==> src/rtl/shift_pkg.sv <==
// Shared encodings for the universal shift register.
// Mode codes 6-7 are reserved and behave as a zero-length shift.
package shift_pkg;

    localparam logic [2:0] MODE_LOAD = 3'd0;
    localparam logic [2:0] MODE_SHL  = 3'd1;
    localparam logic [2:0] MODE_SHR  = 3'd2;
    localparam logic [2:0] MODE_ASR  = 3'd3;
    localparam logic [2:0] MODE_ROL  = 3'd4;
    localparam logic [2:0] MODE_ROR  = 3'd5;

    typedef enum logic [1:0] {
        ST_IDLE  = 2'd0,
        ST_SHIFT = 2'd1,
        ST_DONE  = 2'd2
    } state_t;

    function automatic logic is_shift_mode(input logic [2:0] m);
        return (m >= MODE_SHL) && (m <= MODE_ROR);
    endfunction

endpackage

==> src/rtl/shift_step.sv <==
// Combinational single-step shift/rotate unit.
// Non-shift modes pass the value through with out_bit low.
module shift_step
    import shift_pkg::*;
#(
    parameter int WIDTH = 8
) (
    input  logic [2:0]       i_mode,
    input  logic [WIDTH-1:0] i_value,
    input  logic             i_serial_in,
    output logic [WIDTH-1:0] o_value,
    output logic             o_bit
);

    always_comb begin
        o_value = i_value;
        o_bit   = 1'b0;
        case (i_mode)
            MODE_SHL: begin
                o_value = {i_value[WIDTH-2:0], i_serial_in};
                o_bit   = i_value[WIDTH-1];
            end
            MODE_SHR: begin
                o_value = {i_serial_in, i_value[WIDTH-1:1]};
                o_bit   = i_value[0];
            end
            MODE_ASR: begin
                o_value = {i_value[WIDTH-1], i_value[WIDTH-1:1]};
                o_bit   = i_value[0];
            end
            MODE_ROL: begin
                o_value = {i_value[WIDTH-2:0], i_value[WIDTH-1]};
                o_bit   = i_value[WIDTH-1];
            end
            MODE_ROR: begin
                o_value = {i_value[0], i_value[WIDTH-1:1]};
                o_bit   = i_value[0];
            end
            default: ;
        endcase
    end

endmodule

==> src/rtl/shift_register_universal.sv <==
// WIDTH-bit universal shift register with parallel load and a
// start/busy/done interface that runs multi-bit shifts one bit per clock.
module shift_register_universal
    import shift_pkg::*;
#(
    parameter int               WIDTH       = 8,
    parameter logic [WIDTH-1:0] RESET_VALUE = {(WIDTH/2){2'b10}},
    localparam int              AMT_W       = $clog2(WIDTH+1)
) (
    input  logic             clk,
    input  logic             rst,
    input  logic             start,
    input  logic [2:0]       mode,
    input  logic [AMT_W-1:0] amount,
    input  logic [WIDTH-1:0] load_data,
    input  logic             serial_in,
    input  logic             abort,
    output logic [WIDTH-1:0] out,
    output logic             serial_out,
    output logic             busy,
    output logic             done
);

    localparam logic [AMT_W-1:0] AMT_MAX = AMT_W'(WIDTH);
    localparam logic [AMT_W-1:0] AMT_ONE = AMT_W'(1);

    state_t           r_state;
    state_t           w_state_nxt;
    logic [AMT_W-1:0] r_cnt;
    logic [2:0]       r_mode;
    logic [WIDTH-1:0] r_out;
    logic             r_sout;

    logic [WIDTH-1:0] w_step_val;
    logic             w_step_bit;
    logic             w_accept;
    logic             w_shift_cmd;
    logic             w_last;
    logic [AMT_W-1:0] w_amt_sat;

    assign w_accept    = start && (r_state != ST_SHIFT);
    assign w_amt_sat   = (amount > AMT_MAX) ? AMT_MAX : amount;
    assign w_shift_cmd = is_shift_mode(mode) && (w_amt_sat != '0);
    assign w_last      = (r_cnt == AMT_ONE);

    shift_step #(
        .WIDTH(WIDTH)
    ) u_step (
        .i_mode     (r_mode),
        .i_value    (r_out),
        .i_serial_in(serial_in),
        .o_value    (w_step_val),
        .o_bit      (w_step_bit)
    );

    always_ff @(posedge clk or posedge rst) begin
        if (rst) begin
            r_state <= ST_IDLE;
        end else begin
            r_state <= w_state_nxt;
        end
    end

    always_comb begin
        w_state_nxt = r_state;
        unique case (r_state)
            ST_IDLE, ST_DONE: begin
                if (w_accept) begin
                    w_state_nxt = w_shift_cmd ? ST_SHIFT : ST_DONE;
                end else begin
                    w_state_nxt = ST_IDLE;
                end
            end
            ST_SHIFT: begin
                if (abort) begin
                    w_state_nxt = ST_IDLE;
                end else if (w_last) begin
                    w_state_nxt = ST_DONE;
                end
            end
            default: w_state_nxt = ST_IDLE;
        endcase
    end

    // An aborted edge performs no step; the partial value is kept.
    always_ff @(posedge clk or posedge rst) begin
        if (rst) begin
            r_out  <= RESET_VALUE;
            r_sout <= 1'b0;
            r_cnt  <= '0;
            r_mode <= MODE_LOAD;
        end else if (w_accept) begin
            if (mode == MODE_LOAD) begin
                r_out <= load_data;
            end
            r_mode <= mode;
            r_cnt  <= w_amt_sat;
        end else if ((r_state == ST_SHIFT) && !abort) begin
            r_out  <= w_step_val;
            r_sout <= w_step_bit;
            r_cnt  <= r_cnt - AMT_ONE;
        end
    end

    assign out        = r_out;
    assign serial_out = r_sout;
    assign busy       = (r_state == ST_SHIFT);
    assign done       = (r_state == ST_DONE);

endmodule

==> config.mk <==
export PLATFORM = ihp-sg13g2
export DESIGN_NAME = shift_register_universal
export DESIGN_NICKNAME = d
export VERILOG_FILES = /design/src/rtl/shift_pkg.sv /design/src/rtl/shift_step.sv /design/src/rtl/shift_register_universal.sv
export SDC_FILE = /design/constraint.sdc
export NUM_CORES = 1
export LEC_CHECK = 0
export BUFFER_PORTS_ARGS = -buffer_cell sg13g2_buf_2
export CAP_MARGIN = 20
export CORE_MARGIN = 20
export CORE_UTILIZATION = 45
export CTS_CLUSTER_DIAMETER = 30
export CTS_CLUSTER_SIZE = 4
export DETAILED_ROUTE_END_ITERATION = 10
export PLACE_DENSITY = 0.71
export SYNTH_ARGS = -nofsm -noshare
export SYNTH_HDL_FRONTEND = slang
export SYNTH_SLANG_ARGS = --single-unit
export TNS_END_PERCENT = 50
==> constraint.sdc <==
create_clock -name clk -period 1.3 [get_ports clk]
set_clock_uncertainty 0.05 [all_clocks]
set_input_delay 0.13 -clock clk [delete_from_list [all_inputs] [get_ports clk]]
set_output_delay 0.13 -clock clk [all_outputs]
set_load 0.03 [all_outputs]
[Yosys cells after proc, flatten, opt, wreduce, memory -nomap -nowiden]
Cells that the tools add are included.
Operators by class
  $add $sub $neg: 1
  order comparisons: 3
  eq/ne operators: 12
  mux-type cells: 13
  bitwise operators: 1
  reductions and logical operators: 17
Operators with widths (number)
  $pmux 8 s5: 1
  $mux 8: 3
  $mux 4: 3
  $mux 2: 4
  $eq 3x2->1 const B: 2
  $eq 3x3->1 const B: 2
  $reduce_bool 6->1: 1
  $reduce_bool 5->1: 1
  $eq 4x1->1 const B: 1
  $gt 4x4->1 const B: 1
  $logic_and 1x1->1: 4
  $ne 2x1->1 const B: 2
  $pmux 2 s2: 1
  $reduce_and 4->1: 1
  $reduce_bool 4->1: 1
  $reduce_or 2->1: 2
  $sub 4x1->4 const B: 1
  $eq 3x1->1 const B: 1
  $ge 3x1->1 const B: 1
  $le 3x3->1 const B: 1
  $logic_not 3->1: 1
  $ne 3x2->1 const B: 1
  $reduce_and 3->1: 1
  $reduce_or 3->1: 1
  other kinds (9): 9
Storage, ports and cells
  bits in registers: 18
  input port bits: 20
  output and inout port bits: 11
  logic and storage cells: 53

[Depth between registers and ports, before layout]
Gate-level depths: netlist of run 1.
  depth in word-level cells: 7
  gate-level depth with buffers: 7
  gate-level depth less buffers: 5

[By module]
Synthesis of run 1 repeated with hierarchy kept, for this count alone.
Second synthesis, totals
  cell total of the unflattened synthesis: 133
  area, all modules: 2487.5 um^2
By module, submodules not included
  shift_register_universal: instances 1, cells each 86, area each 1714.6 um^2, seq. area each 881.8 um^2
  shift_step: instances 1, cells each 47, area each 772.9 um^2, seq. area each 0.0 um^2

[Worst setup path before layout of run 1]
OpenSTA, ideal clock, no wires.
  path type: reg2reg
  from: register r_state[1]
  to: register r_out[1], in the netlist out[1]
  library setup time: 0.129 ns
  arrival: 0.849 ns
  data required time: 1.121 ns
  setup slack: 0.272 ns
  cell stages (with the launch flop): 8
  buffers on the path: 2
  clock period less this slack: 1.028 ns
  cells stage by stage: dfrbpq_1 -> nand2b_2 -> or2_1 -> buf_4 -> a21o_2 -> buf_8 -> a221oi_1 -> a21oi_1
Between the ends
  word-level cells in the longest chain between the ends: 4
  elaborated cells on any way between the ends: 9
  classes of those cells: 3 x eq/ne; 1 x mux; 5 x reduce/logical
Ends and longest elaborated chain
  start: declaration: line shift_register_universal.sv:27  | state_t r_state;
  start signal: assignment: line shift_register_universal.sv:60  | r_state <= w_state_nxt;
  $ne 2x1->1 or $eq 2x1->1 (tied branches): line shift_register_universal.sv:41, shift_register_universal.sv:98
  $logic_and 1x1->1, on equally long branches: line shift_register_universal.sv:41, shift_register_universal.sv:98
  $reduce_bool 6->1 (no line), or another cell as far along
  $reduce_and 3->1 (no line)
  end signal: assignment: line shift_register_universal.sv:94  | r_out <= load_data;
  end signal: assignment: line shift_register_universal.sv:99  | r_out <= w_step_val;
  end: declaration: line shift_register_universal.sv:31  | logic [WIDTH-1:0] r_out;
Parallel ways exist; a longest one is shown, timed or not.
A chain may end at the register's enable or synchronous reset.

[Final worst setup path of run 1]
  from: register r_mode[0]
  to: register r_out[6], in the netlist out[6]
Between the ends
  word-level cells in the longest chain between the ends: 4
  elaborated cells on any way between the ends: 10
  classes of those cells: 5 x eq/ne; 3 x mux; 2 x reduce/logical
Ends and longest elaborated chain
  start: declaration: line shift_register_universal.sv:30  | logic [2:0] r_mode;
  start signal: assignment: line shift_register_universal.sv:96  | r_mode <= mode;
  $eq 3x3->1, or another cell as far along: line shift_step.sv:18  | case (i_mode)
  $pmux 8 s5: line shift_step.sv:18
  $mux 8: line shift_register_universal.sv:98  | end else if ((r_state == ST_SHIFT) && !abort) begin
  $mux 8: line shift_register_universal.sv:92  | end else if (w_accept) begin
Parallel ways exist; a longest one is shown, timed or not. The select of a mux whose other input is x is not followed.

==> flow_summary.json, run 1 <==
{
  "grt_pass1_wl_um": 6330,
  "first_pass_iters": 4,
  "multi_input_area_um2": 940,
  "p_sw_share_pct": 32.7,
  "drv_cap": 0,
  "synth_top_area_share_pct": 44.0,
  "hp-class": "in -> reg",
  "power_frac_seq_pct": 55.1,
  "layout.nets": 193,
  "arrival_ns": 1.20,
  "vias": 1036,
  "die_y_um": 107,
  "vias_per_cell": 5.99,
  "fillers": 228,
  "peakVddDrop_mv": 6.34,
  "crit_required_ns": 1.32,
  "synth.cell_area_um2": 2000,
  "clk_latency_ns": 0.20,
  "reg2reg_depth": 6,
  "tap-cell-count": 0,
  "synth_top_area_cell": "dfrbpq_1",
  "cts_root_buf": "buf_2",
  "critical_path_class": "reg -> reg",
  "p_comb_share_pct": 35.1,
  "drive_above_1_share_pct": 22.5,
  "worstPathMaxFanout": 8,
  "fin_setup_tns_ns": 0,
  "total_power_mw": 2.06,
  "start_util_pct": 50.0,
  "yosysUniqueCellTypes": 28,
  "postRouteAntennaNets": 0,
  "hold_buffers": 0,
  "metal2_length_um": 2350,
  "rows": 16,
  "hpwl_um": 3210,
  "dr_wl_metal4_um": 90,
  "synth_ff_type": "dfrbpq_1",
  "rrSetupSlack_ns": 0.12,
  "syn_avg_cell_area_um2": 15.1,
  "syn_to_final_growth_pct": 15.5,
  "gp_congestion": 0.533,
  "hold_viol_final": 0,
  "drv_fanout": 0,
  "grt_setup_unrepaired": "false",
  "clockPowerShare_pct": 9.9,
  "wl_metal3_um": 1600,
  "synth_nets": 153,
  "placed_cells": 166,
  "maxSlewHeadroom_pct": 90.7,
  "seq_area_um2": 882,
  "cpPeakStageDelay_ns": 0.28,
  "portBuffers": 30,
  "synth_area_leaders": "dfrbpq_1 44%, a21oi_1 6.8%, o21ai_1 6.8%",
  "worst_pin_slew_ns": 0.234,
  "cp_top_family": "simple AND/OR/NAND/NOR gates",
  "fmax_ghz": 0.846,
  "fin_crit_ns": 1.18,
  "finalSetupViolCount": 0,
  "cts_tree": "done",
  "die-area_um2": 11400,
  "ys_ff_latch": 18,
  "timing.rr.end": "out[6]$_DFFE_PP0P_",
  "cts.sinks": 18,
  "grt_max_degree": 9,
  "grtUsageTotal_pct": 5.30,
  "cp_cell_sequence": "nand3b_1 > and2_1 > buf_1 > a21oi_1 > o21ai_1 > a22oi_1",
  "insertedDiodeCount": 0,
  "numCtsBuffers": 5,
  "path_depth": 6,
  "die_x_um": 107,
  "h-tree-depth": 2,
  "p_leak_nw": 118,
  "slew_violations": 0,
  "clkSlewWorstSetupHoldPaths_ns": 0.05,
  "fin_util_pct": 57.7,
  "critical-path-slowest-cell": "dfrbpq_1",
  "drt_iter0_markers": 74,
  "switchingPower_mw": 0.674,
  "overflow": 0,
  "critPathLaunch": "r_mode[0]$_DFFE_PP0P_",
  "wirelength_um": 4040,
  "endpoint": "out[6]$_DFFE_PP0P_",
  "outcome": "finished clean",
  "fin_cells": 173,
  "crit_path_start_kind": "flop",
  "power_density_nw_per_um2": 890,
  "ys_warn_count": 1,
  "end_kind": "flop",
  "wl_per_cell_um": 23.3,
  "design.core.area_um2": 4010,
  "drc": 0,
  "clock_path_buffers": 2,
  "p_int_mw": 1.39,
  "grt_pass1_vias": 1018,
  "postSynthCellCount": 133,
  "ios": 31,
  "antenna_found_initial": 0,
  "ys_seq_area_share_pct": 44.0,
  "cp.buffers_inverters": 1,
  "r2r-start": "r_mode[0]$_DFFE_PP0P_",
  "period_share_pct": 90.9
}
## cells in the mapped netlist, drive strengths merged, types with 3 or more instances
| master | n |
|---|---|
| dfrbpq | 18 |
| a21oi | 15 |
| inv | 15 |
| o21ai | 15 |
| a22oi | 8 |
| buf | 8 |
| nand2 | 7 |
| nand2b | 7 |
| nor2 | 7 |
| nand3b | 5 |
| a221oi | 4 |
| nor3 | 4 |
| xnor2 | 4 |
| a21o | 3 |
| and2 | 3 |
## worst min path at each step
stage | start | end | slack, ns | depth (start not counted)
global placement | load_data[7] | out[7]$_DFFE_PP1P_ | 0.23 | 2
CTS | load_data[7] | out[7]$_DFFE_PP1P_ | 0.02 | 2
floorplan | load_data[7] | out[7]$_DFFE_PP1P_ | 0.16 | 1
global route | load_data[7] | out[7]$_DFFE_PP1P_ | 0.02 | 2
detailed placement | load_data[7] | out[7]$_DFFE_PP1P_ | 0.23 | 2
finish | load_data[7] | out[7]$_DFFE_PP1P_ | 0.03 | 2
## stage by stage
stage                     setup slack (ns)  area, µm²  hold slack (ns)
after global routing               0.00447       2310           0.0163
final                                0.118       2310           0.0297
after detailed placement             0.117       2250            0.230
after global placement               0.155       2250            0.227
after floorplan                      0.272       2000            0.164
after CTS                           0.0900       2310           0.0227
## state kept, by name (all words and copies together) (netlist names)
register,count
r_cnt,4
serial_out,1
r_mode,3
r_state,2
out,8
## cells in the final DEF, fill, tap and decap left out, types with 2 or more instances in the layout
cell type / count
nand2b_1: 6
a21o_1: 2
nor4_1: 2
a22oi_1: 8
buf_2: 36
nor3_1: 4
inv_1: 17
buf_1: 10
a221oi_1: 4
o21ai_1: 15
nand3b_1: 5
a21oi_1: 15
and2_1: 3
mux2_1: 2
nand2_1: 7
dfrbpq_1: 18
nor2_1: 7
xnor2_1: 4
## layout make-up
cell class                 count  share of cell area, %
multi-input combinational     92                   40.6
inverter                      15                   3.53
timing repair buffer          41                   15.3
clock buffer                   5                   1.96
clock inverter                 2                  0.471
sequential                    18                   38.1
## power by group through the flow
stage	Clock (mW)	Sequential, mW	Combinational [mW]
final	0.203	1.13	0.722
after global routing	0.231	1.15	0.799
after CTS	0.208	1.13	0.725
after detailed placement	0	1.14	0.718
after global placement	0	1.14	0.702
after floorplan	0	1.17	0.480
## per-layer routing
layer	vias up	share of wire, %	track usage (%)
Metal1	552	-	-
Metal2	458	58	14.8
Metal3	26	40	7.34
Metal4	0	2.2	0
Metal5	-	0	0
## cells by family after synthesis
logic type,count (synthesis),share of synthesized area (%)
AND/OR/NAND/NOR,40,18.6
flip-flops,18,44.0
XOR/XNOR,5,3.62
multiplexers,2,1.81
AO/OA/AOI/OAI,45,22.8
buffers and inverters,23,9.15
## repair_timing
item / in CTS / in global routing
setup buffers: 0 / 0
gates resized for setup: 0 / 2
setup endpoints to repair: 0 / 4
hold endpoints to repair: 0 / 0
No activity file was read; power rests on OpenSTA's default activity.
==> inputs of run 2 (changes only) <==
--- a/config.mk
+++ b/config.mk
@@ -7,12 +7,14 @@
 export LEC_CHECK = 0
 export BUFFER_PORTS_ARGS = -buffer_cell sg13g2_buf_2
 export CAP_MARGIN = 20
+export CELL_PAD_IN_SITES_DETAIL_PLACEMENT = 0
+export CELL_PAD_IN_SITES_GLOBAL_PLACEMENT = 1
 export CORE_MARGIN = 20
-export CORE_UTILIZATION = 45
+export CORE_UTILIZATION = 41
 export CTS_CLUSTER_DIAMETER = 30
 export CTS_CLUSTER_SIZE = 4
 export DETAILED_ROUTE_END_ITERATION = 10
-export PLACE_DENSITY = 0.71
+export PLACE_DENSITY = 0.81
 export SYNTH_ARGS = -nofsm -noshare
 export SYNTH_HDL_FRONTEND = slang
 export SYNTH_SLANG_ARGS = --single-unit
==> run 2 against run 1 <==
  * Utilization is 5.6 points lower
  * Clock power grew 34%
  * Worst setup slack worse by 0.015 ns
  * Largest cell class unchanged
  * Design area is 0.78% higher
  * Largest power group unchanged
  * Sequential power hardly changed
==> flow_summary.json, run 2 (synthesized netlist as in run 1, its figures left out) <==
{
  "place_area_um2": 2250,
  "tap-cell-count": 0,
  "largest_reg_flops": 8,
  "antenna_found_initial": 0,
  "h-tree-depth": 2,
  "grt_pass1_vias": 993,
  "placed_cells": 165,
  "fin_setup_tns_ns": 0,
  "vias": 992,
  "vias_per_cell": 5.77,
  "p_comb_share_pct": 33.4,
  "ctsResizeCount": 0,
  "portBuffers": 30,
  "grt_setup_unrepaired": "false",
  "outcome": "finished clean",
  "cpPeakStageDelay_ns": 0.20,
  "postCtsSetupBuffers": 0,
  "wirelength_um": 3980,
  "critical_path_class": "reg -> reg",
  "hpwl_um": 3200,
  "die_x_um": 110,
  "grt_max_degree": 9,
  "finalSetupViolCount": 0,
  "syn_to_final_growth_pct": 16.4,
  "period_share_pct": 92.0,
  "first_pass_iters": 5,
  "overflow": 0,
  "drc": 0,
  "layout_common_cells": "31 x buf_2, 18 x dfrbpq_1, 17 x inv_1",
  "grt_use_metal2_pct": 12.6,
  "path_depth": 6,
  "slew_violations": 0,
  "fin_cells": 172,
  "postRouteAntennaNets": 0,
  "design.core.area_um2": 4470,
  "use_metal4_pct": 0,
  "busiest_layer": "Metal2",
  "crit_required_ns": 1.31,
  "switchingPower_mw": 0.672,
  "cts.sinks": 18,
  "drv_fanout": 0,
  "power_density_nw_per_um2": 910,
  "ios": 31,
  "cts_tree": "done",
  "cp_cell_sequence": "nand2b_2 > or2_1 > a21o_2 > buf_1 > a21oi_1 > a22oi_1",
  "wl_per_cell_um": 23.1,
  "fmax_ghz": 0.836,
  "worstPathMaxFanout": 8,
  "arrival_ns": 1.21,
  "insertedDiodeCount": 0,
  "rrSetupSlack_ns": 0.10,
  "gp_congestion": 0.519,
  "drive_above_1_share_pct": 22.1,
  "design_area_um2": 2330,
  "die_y_um": 110,
  "whs_ns": 0.0473,
  "clockPowerShare_pct": 12.8,
  "total_power_mw": 2.12,
  "start_util_pct": 44.8,
  "cp.buffers_inverters": 1,
  "grt_pass1_wl_um": 6320,
  "layout.nets": 192,
  "p_sw_share_pct": 31.7,
  "peakVddDrop_mv": 5.87,
  "p_int_mw": 1.45,
  "cts_root_buf": "buf_4",
  "worst_pin_slew_ns": 0.199,
  "grtUsageTotal_pct": 4.84,
  "p_leak_nw": 144,
  "fin_crit_ns": 1.20,
  "end_kind": "flop",
  "metal3_usage_pct": 7.44,
  "hold_viol_final": 0,
  "critical-path-slowest-cell": "or2_1",
  "final_common_cell": "buf_2",
  "rows": 17,
  "drt_iter0_markers": 46,
  "clock_path_buffers": 2,
  "clkSlewWorstSetupHoldPaths_ns": 0.04,
  "reg2reg_depth": 6,
  "drv_cap": 0,
  "clk_latency_ns": 0.19,
  "hold_path_depth": 2,
  "maxSlewHeadroom_pct": 92.1,
  "cp_top_family": "compound AO/OA/AOI/OAI gates",
  "power_frac_seq_pct": 53.8,
  "die-area_um2": 12100,
  "hp-class": "in -> reg",
  "hold_buffers": 0,
  "crit_path_start_kind": "flop",
  "numCtsBuffers": 5
}
run 2: changes by cell type in the layout (fill, tap and decap cells not counted):
cell   change
or2_1      +1
buf_4      +5
buf_1      -1
buf_2      -5
or2_2      -1
run 2: worst reg2reg max path, stage by stage (launching register included):
cell	delay, ns
dfrbpq_1	0.18
nand2b_2	0.15
or2_1	0.20
a21o_2	0.20
buf_1	0.14
a21oi_1	0.09
a22oi_1	0.06
run 2: final cells by class:
class	count	area (µm²)
flip-flops and latches	18	882
repair buffers	40	347
inverters	15	81.6
fillers	272	2140
clock inverters	2	10.9
clock buffers	5	72.6
multi-input cells	92	938
run 2: per-layer routing:
layer   part of all wire (%)  wire (µm)  up-vias
Metal5                     0          0        -
Metal4                   3.0        120        0
Metal3                    42       1670       22
Metal2                    55       2190      415
Metal1                     -          -      555
run 2: path summary, 6_finish.rpt:
check / from / to
max: r_state[1]$_DFFE_PP0P_ / out[4]$_DFFE_PP0P_
min: load_data[7] / out[7]$_DFFE_PP1P_
max reg2reg: r_state[1]$_DFFE_PP0P_ / out[4]$_DFFE_PP0P_
min reg2reg: serial_out$_DFFE_PP0P_ / serial_out$_DFFE_PP0P_
max in group asynchronous: rst / out[2]$_DFFE_PP0P_
min in group asynchronous: rst / r_cnt[1]$_DFFE_PP0P_
run 2: power by group through the flow:
stage	Sequential, mW	Combinational [mW]	Clock (mW)
after floorplan	1.17	0.480	0
after global placement	1.14	0.697	0
after detailed placement	1.15	0.712	0
after CTS	1.14	0.717	0.283
after global routing	1.17	0.788	0.304
final	1.14	0.710	0.272
run 2: stage by stage:
step	setup WS [ns]	util, %
after floorplan	0.272	-
after global placement	0.150	50.3
after detailed placement	0.121	50.3
after CTS	0.107	52.1
after global routing	0.0189	52.1
final	0.103	52.1
